$ cat config.mk
export PLATFORM = ihp-sg13g2
export DESIGN_NAME = ultimate_flat
export DESIGN_NICKNAME = d
export VERILOG_FILES = /design/src/rtl/ultimate_if.sv /design/src/rtl/ultimate.sv /design/src/flat_wrapper.sv
export SDC_FILE = /design/constraint.sdc
export NUM_CORES = 1
export LEC_CHECK = 0
export ABC_AREA = 1
export BUFFER_PORTS_ARGS = -buffer_cell sg13g2_buf_2
export CAP_MARGIN = 20
export CORE_AREA = 18 18 437 440
export DETAILED_ROUTE_END_ITERATION = 7
export DIE_AREA = 0 0 455 458
export GPL_TIMING_DRIVEN = 1
export PLACE_DENSITY = 0.55
export SKIP_CTS_REPAIR_TIMING = 1
export SLEW_MARGIN = 20
export SYNTH_ARGS = -nofsm -noshare
export SYNTH_HDL_FRONTEND = slang
export SYNTH_SLANG_ARGS = --single-unit
$ cat constraint.sdc
create_clock -name clock -period 5.9 [get_ports clock]
set_input_delay 0.295 -clock clock [delete_from_list [all_inputs] [get_ports clock]]
set_output_delay 0.295 -clock clock [all_outputs]
set_load 0.005 [all_outputs]
$ cat src/rtl/ultimate_if.sv
// ultimate_if: host-side bus of the ultimate matrix-multiply processor (load A/B, start, read C).
// cycle_count exists only when ULTIMATE_CYCLE_COUNT_EN is defined.
interface ultimate_if #(
  parameter int DIM    = 4,
  parameter int DATA_W = 8,
  parameter int ACC_W  = 2*DATA_W+$clog2(DIM)
);
  localparam int AW = $clog2(DIM*DIM);
  logic              start_process;
  logic              wr_en;
  logic              wr_sel;
  logic [AW-1:0]     wr_addr;
  logic [DATA_W-1:0] wr_data;
  logic [AW-1:0]     rd_addr;
  logic [ACC_W-1:0]  rd_data;
  logic              busy;
  logic              done;
`ifdef ULTIMATE_CYCLE_COUNT_EN
  logic [31:0]       cycle_count;
  modport master (output start_process, wr_en, wr_sel, wr_addr, wr_data, rd_addr,
                  input rd_data, busy, done, cycle_count);
  modport slave  (input start_process, wr_en, wr_sel, wr_addr, wr_data, rd_addr,
                  output rd_data, busy, done, cycle_count);
`else
  modport master (output start_process, wr_en, wr_sel, wr_addr, wr_data, rd_addr,
                  input rd_data, busy, done);
  modport slave  (input start_process, wr_en, wr_sel, wr_addr, wr_data, rd_addr,
                  output rd_data, busy, done);
`endif
endinterface

$ cat src/rtl/ultimate.sv
// ultimate: N_CORES lockstep MAC cores computing C = A x B over register-file matrices.
// Optional ULTIMATE_CYCLE_COUNT_EN exposes the COMPUTE cycle counter on the bus.
module ultimate #(
  parameter int N_CORES = 2,
  parameter int DIM     = 4,
  parameter int DATA_W  = 8,
  parameter int ACC_W   = 2*DATA_W+$clog2(DIM)
) (
  input logic      clock,
  input logic      reset,
  ultimate_if.slave bus
);
  localparam int AW = $clog2(DIM*DIM);
  localparam int KW = $clog2(DIM+1);
  localparam int CW = $clog2(DIM);
  localparam int RW = $clog2(DIM+N_CORES);
  localparam int L  = (DIM/N_CORES)*DIM*(DIM+1);
  localparam int NW = $clog2(L+1);

  typedef enum logic [1:0] {IDLE, COMPUTE, DONE} state_t;

  state_t            r_state;
  logic              r_busy;
  logic              r_done;
  logic [NW-1:0]     r_cnt;
  logic [RW-1:0]     r_row [N_CORES];
  logic [CW-1:0]     r_col [N_CORES];
  logic [KW-1:0]     r_k   [N_CORES];
  logic [ACC_W-1:0]  r_acc [N_CORES];
  logic [DATA_W-1:0] r_a   [DIM*DIM];
  logic [DATA_W-1:0] r_b   [DIM*DIM];
  logic [ACC_W-1:0]  r_c   [DIM*DIM];
  logic              w_run;

  assign w_run        = (r_state == COMPUTE) && (r_cnt != NW'(L));
  assign bus.busy     = r_busy;
  assign bus.done     = r_done;
  assign bus.rd_data  = r_c[bus.rd_addr];
`ifdef ULTIMATE_CYCLE_COUNT_EN
  assign bus.cycle_count = 32'(r_cnt);
`endif

  // Cores run in lockstep, so one shared counter marks the end of the sweep.
  always_ff @(posedge clock or posedge reset)
    if (reset) begin
      r_state <= IDLE;
      r_busy  <= 1'b0;
      r_done  <= 1'b0;
      r_cnt   <= '0;
      for (int c = 0; c < N_CORES; c++) begin
        r_row[c] <= '0;
        r_col[c] <= '0;
        r_k[c]   <= '0;
        r_acc[c] <= '0;
      end
    end else if (r_state == IDLE) begin
      for (int c = 0; c < N_CORES; c++) begin
        r_row[c] <= RW'(c);
        r_col[c] <= '0;
        r_k[c]   <= '0;
        r_acc[c] <= '0;
      end
      if (bus.start_process) begin
        r_state <= COMPUTE;
        r_busy  <= 1'b1;
        r_cnt   <= '0;
      end
    end else if (r_state == COMPUTE) begin
      if (w_run) begin
        r_cnt <= r_cnt + NW'(1);
        for (int c = 0; c < N_CORES; c++)
          if (r_k[c] != KW'(DIM)) begin
            r_acc[c] <= r_acc[c] + ACC_W'(r_a[AW'(r_row[c]*DIM + r_k[c])]) *
                                   ACC_W'(r_b[AW'(r_k[c]*DIM + r_col[c])]);
            r_k[c]   <= r_k[c] + KW'(1);
          end else begin
            r_acc[c] <= '0;
            r_k[c]   <= '0;
            r_col[c] <= (r_col[c] == CW'(DIM-1)) ? '0 : r_col[c] + CW'(1);
            r_row[c] <= (r_col[c] == CW'(DIM-1)) ? r_row[c] + RW'(N_CORES) : r_row[c];
          end
      end else begin
        r_state <= DONE;
        r_busy  <= 1'b0;
        r_done  <= 1'b1;
      end
    end else if (!bus.start_process) begin
      r_state <= IDLE;
      r_done  <= 1'b0;
    end

  // Row sets are disjoint per core, so C writes never collide.
  always_ff @(posedge clock) begin
    if (bus.wr_en && r_state != COMPUTE) begin
      if (bus.wr_sel) r_b[bus.wr_addr] <= bus.wr_data;
      else            r_a[bus.wr_addr] <= bus.wr_data;
    end
    for (int c = 0; c < N_CORES; c++)
      if (w_run && r_k[c] == KW'(DIM))
        r_c[AW'(r_row[c]*DIM + r_col[c])] <= r_acc[c];
  end
endmodule

$ cat src/flat_wrapper.sv
// flat-port wrapper written by rule: the top's interface ports become plain ports
module ultimate_flat 
#(
  parameter int N_CORES = 2,
  parameter int DIM     = 4,
  parameter int DATA_W  = 8,
  parameter int ACC_W   = 2*DATA_W+$clog2(DIM)
)
  (clock, reset, bus_start_process, bus_wr_en, bus_wr_sel, bus_wr_addr, bus_wr_data, bus_rd_addr, bus_rd_data, bus_busy, bus_done);
  ultimate_if #(.DIM(DIM), .DATA_W(DATA_W), .ACC_W(ACC_W)) bus_i ();
  input logic clock;
  input logic reset;
  input wire logic [$bits(bus_i.start_process)-1:0] bus_start_process;
  input wire logic [$bits(bus_i.wr_en)-1:0] bus_wr_en;
  input wire logic [$bits(bus_i.wr_sel)-1:0] bus_wr_sel;
  input wire logic [$bits(bus_i.wr_addr)-1:0] bus_wr_addr;
  input wire logic [$bits(bus_i.wr_data)-1:0] bus_wr_data;
  input wire logic [$bits(bus_i.rd_addr)-1:0] bus_rd_addr;
  output wire logic [$bits(bus_i.rd_data)-1:0] bus_rd_data;
  output wire logic [$bits(bus_i.busy)-1:0] bus_busy;
  output wire logic [$bits(bus_i.done)-1:0] bus_done;
  assign bus_i.start_process = bus_start_process;
  assign bus_i.wr_en = bus_wr_en;
  assign bus_i.wr_sel = bus_wr_sel;
  assign bus_i.wr_addr = bus_wr_addr;
  assign bus_i.wr_data = bus_wr_data;
  assign bus_i.rd_addr = bus_rd_addr;
  assign bus_rd_data = bus_i.rd_data;
  assign bus_busy = bus_i.busy;
  assign bus_done = bus_i.done;
  ultimate #(.N_CORES(N_CORES), .DIM(DIM), .DATA_W(DATA_W), .ACC_W(ACC_W)) u_core (.clock(clock), .reset(reset), .bus(bus_i));
endmodule
== Yosys cells after proc, flatten, opt, wreduce, memory -nomap -nowiden ==
Memories as Yosys holds them, arrays and structs flattened.
Cells that the tools add are included.

* Input port bits: 21
* Memories: 3
* Output and inout port bits: 20
* Word-level logic and storage cells: 118
* Register bits: 62
* Memory bits (writable): 544

{| class="wikitable"
|+ Memories
! name !! depth !! width !! read ports !! clocked after memory_dff !! write ports !! RTL line !! source
|-
| u_core.r_c || 16 || 18 || 1 || 0 || 2 || ultimate.sv:32 || <nowiki>logic [ACC_W-1:0] r_c [DIM*DIM];</nowiki>
|-
| u_core.r_a || 16 || 8 || 2 || 0 || 1 || ultimate.sv:30 || <nowiki>logic [DATA_W-1:0] r_a [DIM*DIM];</nowiki>
|-
| u_core.r_b || 16 || 8 || 2 || 0 || 1 || ultimate.sv:31 || <nowiki>logic [DATA_W-1:0] r_b [DIM*DIM];</nowiki>
|}

* Multipliers: 2
* $add $sub $neg: 15
* Eq/ne operators: 17
* Bitwise gates (word level): 1
* Reduce and logical (&&, ||, !) cells: 18
* Multiplexer cells: 50

{| class="wikitable"
|+ Operators with widths
! operator !! number
|-
| two-way mux 36 bit || 3
|-
| two-way mux 6 bit || 10
|-
| adder 18 x 16 -> 18 bit || 2
|-
| two-way mux 18 bit || 2
|-
| multiplier 8 x 8 -> 16 bit || 2
|-
| two-way mux 2 bit || 9
|-
| two-way mux 3 bit || 6
|-
| AND reduction 3 bit || 6
|-
| two-way mux 1 bit || 17
|-
| adder 4 x 2 -> 4 bit || 4
|-
| two-way mux 4 bit || 3
|-
| != test 3 bit (second input constant) || 3
|-
| adder 4 x 3 -> 4 bit || 2
|-
| != test 2 x 1 -> 1 bit (second input constant) || 4
|-
| AND reduction 4 bit || 2
|-
| nonzero test 2 bit || 4
|-
| adder 3 x 1 -> 3 bit (second input constant) || 2
|-
| adder 3 x 2 -> 3 bit (second input constant) || 2
|-
| adder 6 x 1 -> 6 bit (second input constant) || 1
|-
| == test 3 bit (second input constant) || 2
|-
| != test 2 bit (second input constant) || 3
|-
| != test 6 bit (second input constant) || 1
|-
| adder 2 x 1 -> 2 bit (second input constant) || 2
|-
| == test 2 bit (second input constant) || 2
|-
| 6 further kinds || 9
|}

== Logic depth before layout (Yosys ltp) ==
Gate-level depths: netlist of the first run.
An unclocked memory read counts as a cell.

* Depth after elaboration: 8
* Depth in mapped cells: 49

== Worst setup path after synthesis of the first run ==
OpenSTA, ideal clock, no wires.

* Kind: register -> register
* Start point: reg u_core.r_col[2] in the netlist's numbering
* End point: reg u_core.r_acc[35] in the netlist's numbering
* Data arrival time: 2.973 ns
* Slack: 2.810 ns
* Cell stages (with the launch flop): 40
* Setup time: 0.117 ns
* Clock period less this slack: 3.090 ns
* Cell sequence: dfrbpq_1 buf_16 nor2_2 buf_8 buf_16 buf_16 buf_16 a22oi_1 a21oi_2 nor2_2 nand2_2 buf_8 nand2_2 xor2_1 nand2_2 inv_1 nor2_2 xnor2_1 [... 4 more ...] xnor2_1 xnor2_1 nand2_2 nand2_2 nand2_2 nand2_2 nand2_2 nand2_2 nand3_1 nand2_2 nand2_1 nand2_2 nand2_2 nand2_2 nand2_1 nand2_1 nand3_1 nand2_1

* Cells in the longest elaborated chain, start to end: 8

{| class="wikitable"
|+ RTL lines
! what !! RTL line !! source
|-
| start, declared || ultimate.sv:27 || <nowiki>logic [CW-1:0] r_col [N_CORES];</nowiki>
|-
| start signal, assigned by index || ultimate.sv:79 || <nowiki>r_col[c] <= (r_col[c] == CW'(DIM-1)) ? '0 : r_col[c] + CW'(1);</nowiki>
|-
| adder 4 x 2 -> 4 bit || ultimate.sv:74 || <nowiki>ACC_W'(r_b[AW'(r_k[c]*DIM + r_col[c])]);</nowiki>
|-
| memory (16 x 8 bit) || n/a ||
|-
| multiplier 8 x 8 -> 16 bit || ultimate.sv:73 || <nowiki>r_acc[c] <= r_acc[c] + ACC_W'(r_a[AW'(r_row[c]*DIM + r_k[c])]) *</nowiki>
|-
| adder 18 x 16 -> 18 bit || ultimate.sv:73 ||
|-
| two-way mux 18 bit || ultimate.sv:72 || <nowiki>if (r_k[c] != KW'(DIM)) begin</nowiki>
|-
| two-way mux 36 bit || ultimate.sv:69 || <nowiki>if (w_run) begin</nowiki>
|-
| two-way mux 36 bit || ultimate.sv:68 || <nowiki>end else if (r_state == COMPUTE) begin</nowiki>
|-
| two-way mux 36 bit || ultimate.sv:56 || <nowiki>end else if (r_state == IDLE) begin</nowiki>
|-
| end signal, assigned by index || ultimate.sv:73 ||
|-
| end, declared || ultimate.sv:29 || <nowiki>logic [ACC_W-1:0] r_acc [N_CORES];</nowiki>
|}

Every way passes these cells. The select of a mux whose other input is x is not followed.
A chain may end at the register's enable or synchronous reset.

== Worst setup path after layout of the first run ==
* Start point: reg u_core.r_k[0] in the netlist's numbering
* End point: reg u_core.r_acc[15] in the netlist's numbering

* Cells in the longest elaborated chain, start to end: 8
* Elaborated cells on any way between the ends: 11
* Classes of those cells: add/sub: 3; mul: 1; eq/ne: 1; mux: 4; memory: 2

{| class="wikitable"
|+ RTL lines
! what !! RTL line !! source
|-
| start, declared || ultimate.sv:28 || <nowiki>logic [KW-1:0] r_k [N_CORES];</nowiki>
|-
| start signal, assigned by index || ultimate.sv:75 || <nowiki>r_k[c] <= r_k[c] + KW'(1);</nowiki>
|-
| adder 4 x 3 -> 4 bit or adder 4 x 2 -> 4 bit (tied branches) || ultimate.sv:73, ultimate.sv:74 ||
|-
| memory (16 x 8 bit) (on tied branches) || n/a ||
|-
| multiplier 8 x 8 -> 16 bit || ultimate.sv:73 ||
|-
| adder 18 x 16 -> 18 bit || ultimate.sv:73 ||
|-
| two-way mux 18 bit (*) || ultimate.sv:72 ||
|-
| two-way mux 36 bit (*) || ultimate.sv:69 ||
|-
| two-way mux 36 bit (*) || ultimate.sv:68 ||
|-
| two-way mux 36 bit (*) || ultimate.sv:56 ||
|}

Every way passes the cells marked *; elsewhere a longest branch is shown, timed or not. The select of a mux whose other input is x is not followed.

==> impl_metrics.py, run 1 <==
metrics = {
    "floorplan": {
        "die_h_um": 458,
        "nWellTaps": 0,
        "rows": 111,
        "boundaryPins": 41,
        "coreArea_sq_um": 176000,
        "start_util_pct": 39.6,
        "die_x_um": 455,
        "dieArea_sq_um": 208000,
    },
    "detailed_routing": {
        "drc": 0,
        "drt_iter0_drc": 2287,
        "wl_metal3_um": 83800,
        "wl_per_cell_um": 30.8,
        "routed_wl_um": 177000,
        "wl_metal4_um": 7140,
        "ant_nets": 0,
        "metal2Wirelength_um": 85800,
        "via_count": 35138,
        "drt-vias-per-instance": 6.11,
        "drtPass1Iterations": 7,
    },
    "global_routing": {
        "grt_overflow": 0,
        "grt_pass1_vias": 34518,
        "grt_usage_pct": 10.8,
        "antenna_found_initial": 0,
        "grt_pass1_wl_um": 259000,
        "grt_max_degree": 17,
    },
    "clock_network": {
        "clockBufferDepth": 3,
        "clock_latency_ps": 360,
        "tritoncts": "built",
        "cts_made_buffers": 93,
        "clkTransAtPathRegs_ps": 30,
        "cts_sinks": 603,
        "htreeDepth": 4,
        "clock-root-buffer": "buf_16",
    },
    "critical_path": {
        "worstSetupPathType": "flop to flop",
        "r2r_setup_slack_ps": 1600,
        "crit_path_frequent_cell": "nand2_2",
        "worstSetupEndpoint": "u_core.r_acc[15]",
        "worstPathMaxFanout": 8,
        "startpoint": "u_core.r_k[0]",
        "cpPeakStageDelay_ps": 440,
        "worstSetupStartpointType": "flop",
        "arrival_ps": 4520,
        "reg2regPathDepth": 33,
        "cp-end-kind": "flop",
        "r2r-end": "u_core.r_acc[15]",
        "r2r-start": "u_core.r_k[0]",
        "slowest_stage": "nor2_1",
        "worstPathRequired_ps": 6120,
    },
    "synthesis": {
        "synth_top_area_share_pct": 42.4,
        "ys_seq_area_share_pct": 42.4,
        "dominantRegCellSynth": "dfrbpq_1",
        "syn_avg_cell_area_sq_um": 13.8,
        "syn_area_sq_um": 69600,
        "synth-seq-cells": 603,
        "ys_types": 35,
        "synthTopCellsByArea": "dfrbpq_1 42%, o21ai_1 8.6%, nand2_1 8.0%",
        "synth_warnings": 1,
        "synth_area_leader_cell": "dfrbpq_1",
        "syn_inst": 5048,
    },
    "timing": {
        "fin_setup_tns_ps": 0,
        "hold_viol": 0,
        "fin_skew_ps": 13.2,
        "finalSetupViolCount": 0,
        "maxClockFrequency_mhz": 233,
        "fanout_violations": 1,
        "drv_slew": 0,
        "hold_ws_ps": 138,
        "fin_ws_ps": 1600,
        "fin_crit_ps": 4300,
        "max_slew_margin_pct": 70.8,
        "grt_setup_unrepaired": "no",
        "tightest_slew_ps": 732,
        "period_share_pct": 72.9,
    },
    "run": {
        "maxCapViolations": 0,
    },
    "final_layout": {
        "final_core_util_pct": 43.4,
        "nets": 5771,
        "diodes": 0,
        "drive_gt1_share_pct": 5.37,
        "synthToLayoutAreaGrowth_pct": 9.50,
    },
    "place": {
        "port_buffers": 40,
        "dp_hpwl_um": 142000,
        "place_ws_ps": 1660,
        "routabilityCongestion": 0.495,
    },
    "hold_path": {
        "hp-class": "input pin to flop",
    },
    "power_and_ir_drop": {
        "total_power_uw": 20600,
        "power_density_nw_per_um2": 270,
        "p_leak_uw": 6.50,
        "ir_drop_v": 0.0207,
    },
    "outcome": {
        "status": "finished, violations left",
        "violations": "max-fanout violations",
    },
}
-- per-layer routing --
layer / vias to the layer above / global-route usage, % / part of all wire, %
Metal1: 17951 / - / -
Metal2: 16206 / 24.9 / 48
Metal3: 956 / 18.8 / 47
Metal4: 25 / 0.294 / 4.0
Metal5: - / 0.0274 / 0.13
-- logic make-up after synthesis --
logic type,count (synthesis),synth area share [%]
simple gates,1990,23.3
other cells,1,0.0104
xor+xnor,186,3.88
flops,603,42.4
compound gates,1431,19.3
buf+inv,837,11.1
-- sequential cells by signal, indices dropped and copies added (netlist names) --
name,flops
u_core.r_b,128
u_core.r_k,6
u_core.r_col,4
u_core.r_cnt,6
u_core.r_acc,36
u_core.r_row,3
u_core.r_a,128
u_core.r_c,288
u_core.bus.busy,1
u_core.bus.done,1
u_core.r_state,2
-- placed cells by master (no fill, tap or decap) --
cell      netlist  routed
a21o_1         33      33
a21oi_1       571     571
a21oi_2         8       8
a221oi_1       10      10
a22oi_1       149     149
and2_1         27      27
and3_1          1       1
buf_1         298     450
buf_16         30      97
buf_2          13      40
buf_8          56       1
dfrbpq_1      603     603
inv_1         390     390
inv_2          10      11
inv_4           9       9
inv_8           2       2
nand2_1       763     763
nand2_2       108     108
nand2b_1       42      42
nand2b_2        2       2
nand3_1       280     280
nand3b_1       35      35
nand4_1        11      11
nor2_1        499     499
nor2_2         27      27
nor2b_1        81      81
nor2b_2         3       3
nor3_1        105     105
nor4_2          1       1
o21ai_1       660     660
or2_1           5       5
tiehi           1     544
xnor2_1       108     108
xor2_1         78      78
-- worst max-delay path, delay by kind of cell, from the launching register on --
family / cells / cell delay [ps]
flip-flops: 1 / 230
AND/OR/NAND/NOR: 23 / 2370
XOR/XNOR: 4 / 580
buffers and inverters: 3 / 680
AO/OA/AOI/OAI: 3 / 320
-- worst min-delay path by stage --
stage                              end          startpoint  cells after the start  slack, ps
floorplan            u_core.r_a[15][4]   u_core.r_a[15][4]                      2        270
global route          u_core.r_a[9][2]      bus_wr_data[2]                      3         80
global placement     u_core.r_c[15][8]   u_core.r_c[15][8]                      2        280
finish                u_core.r_a[9][2]      bus_wr_data[2]                      3        140
CTS                   u_core.r_a[9][2]      bus_wr_data[2]                      3         60
detailed placement  u_core.r_c[14][13]  u_core.r_c[14][13]                      2        280
-- cell usage after synthesis, types with 13 or more instances --
master,instances
buf_16,30
o21ai_1,660
a22oi_1,149
a21oi_1,571
nor2_2,27
nand2b_1,42
nor3_1,105
nand3_1,280
a21o_1,33
buf_4,29
nand2_2,108
xnor2_1,108
nor2_1,499
and2_1,27
buf_1,298
inv_1,390
buf_8,56
nand2_1,763
nand3b_1,35
dfrbpq_1,603
xor2_1,78
buf_2,13
nor2b_1,81
-- cell type report --
type | instances | area, sq um
Fill cell | 11054 | 99400
Tie cell | 544 | 3950
Inverter | 411 | 2330
Multi-Input combinational cell | 3607 | 32400
Sequential cell | 603 | 29500
Clock inverter | 1 | 7.26
Timing Repair Buffer | 490 | 3630
Clock buffer | 98 | 4420
-- report_power, final --
part | total, uW | internal (uW) | switching, uW
combinational | 9190 | 3400 | 5790
clock | 3720 | 2400 | 1320
sequential | 7680 | 7110 | 569
total | 20600 | 12900 | 7680
-- through the flow --
step           area (sq um)  std cells
2_1_floorplan         73600       5591
3_3_place_gp          71800       5655
3_5_place_dp          71800       5655
4_1_cts               76200       5754
5_1_grt               76200       5754
6_report              76200       5754
Power figures use the tool's default switching activity.
==> run 2: changes to the inputs <==
- PLACE_DENSITY: 0.55 -> 0.58
- clock period: 5.9 -> 3.7 ns (I/O delays scaled with it)
==> run 2 against run 1 <==
  * The run still ends with max-fanout violations unresolved
  * Critical path depth unchanged
  * Non-clock buffer count increased by 366
  * Sequential cell count unchanged
  * Design area increased by 5.6%
  * Routed wire length increased by 1.8%
  * Final cell count increased by 6.3%
  * Setup slack got worse by 1400 ps
  * Clock skew about the same
  * Largest power group unchanged
  * Critical endpoint is now u_core.r_acc[32]
  * Largest cell class unchanged
  * Clock-buffer cell count unchanged
==> impl_metrics.py, run 2 (synthesis results as in run 1) <==
metrics = {
    "final_layout": {
        "synthToLayoutAreaGrowth_pct": 15.7,
        "drive_gt1_share_pct": 9.14,
        "fillers": 10810,
        "finalNonFillerCells": 6119,
        "multi_input_comb_area_sq_um": 32800,
        "seq_area_sq_um": 29600,
        "final_cell_mix": "710 x nand2_1, 678 x buf_1, 660 x o21ai_1",
        "nets": 6137,
        "diodes": 0,
        "largest_register_ffs": 288,
        "final_common_cell": "nand2_1",
    },
    "critical_path": {
        "cp_top_family": "simple AND/OR/NAND/NOR gates",
        "r2r_setup_slack_ps": 170,
        "slowest_stage": "dfrbpq_2",
        "r2r-end": "u_core.r_acc[32]",
        "crit_path_frequent_cell": "nand2_2",
        "cp-end-kind": "flop",
        "worstSetupEndpoint": "u_core.r_acc[32]",
        "worstPathMaxFanout": 8,
        "path_depth": 33,
        "r2r-start": "u_core.r_col[3]",
        "worstPathRequired_ps": 3920,
        "startpoint": "u_core.r_col[3]",
        "arrival_ps": 3750,
        "cpPeakStageDelay_ps": 230,
        "crit_buf_inv": 4,
        "worstSetupPathType": "flop to flop",
        "worstSetupStartpointType": "flop",
        "reg2regPathDepth": 33,
    },
    "floorplan": {
        "start_util_pct": 39.6,
        "boundaryPins": 41,
        "die_x_um": 455,
        "nWellTaps": 0,
        "rows": 111,
        "dieArea_sq_um": 208000,
        "coreArea_sq_um": 176000,
        "die_h_um": 458,
    },
    "timing": {
        "fin_skew_ps": 12.7,
        "period_share_pct": 95.4,
        "maxClockFrequency_mhz": 283,
        "fin_crit_ps": 3530,
        "drv_slew": 0,
        "hold_viol": 0,
        "fin_ws_ps": 171,
        "fin_setup_tns_ps": 0,
        "fanout_violations": 1,
        "hold_ws_ps": 77.7,
        "max_slew_margin_pct": 73.7,
        "finalSetupViolCount": 0,
        "grt_setup_unrepaired": "yes",
        "tightest_slew_ps": 659,
    },
    "outcome": {
        "violations": "max-fanout violations",
        "status": "finished, violations left",
    },
    "clock_network": {
        "clkTransAtPathRegs_ps": 30,
        "htreeDepth": 4,
        "clock-root-buffer": "buf_16",
        "clockBufferDepth": 3,
        "tritoncts": "built",
        "cts_sinks": 603,
        "clock_latency_ps": 360,
        "cts_made_buffers": 93,
    },
    "detailed_routing": {
        "drc": 0,
        "ant_nets": 0,
        "via_count": 36763,
        "drtPass1Iterations": 5,
        "wl_per_cell_um": 29.5,
        "routed_wl_um": 180000,
        "metal2Wirelength_um": 86100,
        "drt-vias-per-instance": 6.01,
        "drt_iter0_drc": 2270,
        "routed.top_layer": "Metal5",
        "wl_metal4_um": 9750,
        "wl_metal3_um": 84100,
    },
    "power_and_ir_drop": {
        "power_density_nw_per_um2": 447,
        "p_leak_uw": 6.31,
        "total_power_uw": 36000,
        "ir_drop_v": 0.0290,
    },
    "place": {
        "dp.cells": 5881,
        "port_buffers": 40,
        "dp_hpwl_um": 142000,
        "routabilityCongestion": 0.499,
        "place_ws_ps": -71.8,
    },
    "run": {
        "maxCapViolations": 0,
    },
    "hold_path": {
        "hp-class": "input pin to flop",
        "hold-path-cell-count": 3,
    },
    "global_routing": {
        "grt_usage_pct": 10.9,
        "grt_pass1_vias": 35218,
        "antenna_found_initial": 0,
        "grt_pass1_wl_um": 261000,
        "grt_max_degree": 17,
        "grt_overflow": 0,
    },
}
## run 2: changes by cell type in the layout (fill, tap and decap cells not counted), moves of 20 or more
cell | previous run | this run
nand2_2 | 108 | 161
nor2_1 | 499 | 465
buf_4 | 0 | 20
buf_1 | 450 | 678
buf_2 | 40 | 98
nand2_1 | 763 | 710
nor2_2 | 27 | 61
buf_8 | 1 | 57
## run 2: stage by stage
step | utilization, % | cell area (sq um)
6_report | 45.9 | 80500
5_1_grt | 45.9 | 80500
4_1_cts | 44.7 | 78400
3_5_place_dp | 42.1 | 74000
3_3_place_gp | 42.1 | 74000
2_1_floorplan | - | 73600
## run 2: cell type report
cell class / instances / area share, %
Inverter: 411 / 2.90
Tie cell: 544 / 4.90
Timing Repair Buffer: 856 / 9.30
Clock buffer: 98 / 5.52
Sequential cell: 603 / 36.7
Multi-Input combinational cell: 3607 / 40.7
## run 2: how the worst min path moves through the flow
stage / start / slack (ps) / endpoint
6_report: bus_wr_data[3] / 80 / u_core.r_a[10][3]
5_1_grt: bus_wr_data[0] / 2 / u_core.r_a[5][0]
4_1_cts: bus_wr_data[2] / -80 / u_core.r_a[9][2]
3_5_place_dp: u_core.r_c[6][3] / 280 / u_core.r_c[6][3]
3_3_place_gp: u_core.r_c[5][15] / 280 / u_core.r_c[5][15]
2_1_floorplan: u_core.r_a[15][4] / 270 / u_core.r_a[15][4]
## run 2: worst register-to-register path, delay by kind of cell, from the launching register on
| family | cells | stage delay (ps) |
|---|---|---|
| compound gates | 5 | 430 |
| buf+inv | 4 | 340 |
| xor+xnor | 8 | 1180 |
| flops | 1 | 230 |
| simple gates | 16 | 1230 |
## run 2: power by group
part | switching, uW | internal [uW]
combinational | 10200 | 7590
sequential | 951 | 11300
clock | 2100 | 3850
total | 13200 | 22800
## run 2: routing by layer
metal | vias up | track usage (%)
Metal1 | 18718 | -
Metal2 | 16775 | 24.9
Metal3 | 1250 | 18.6
Metal4 | 20 | 0.515
Metal5 | - | 0.0790
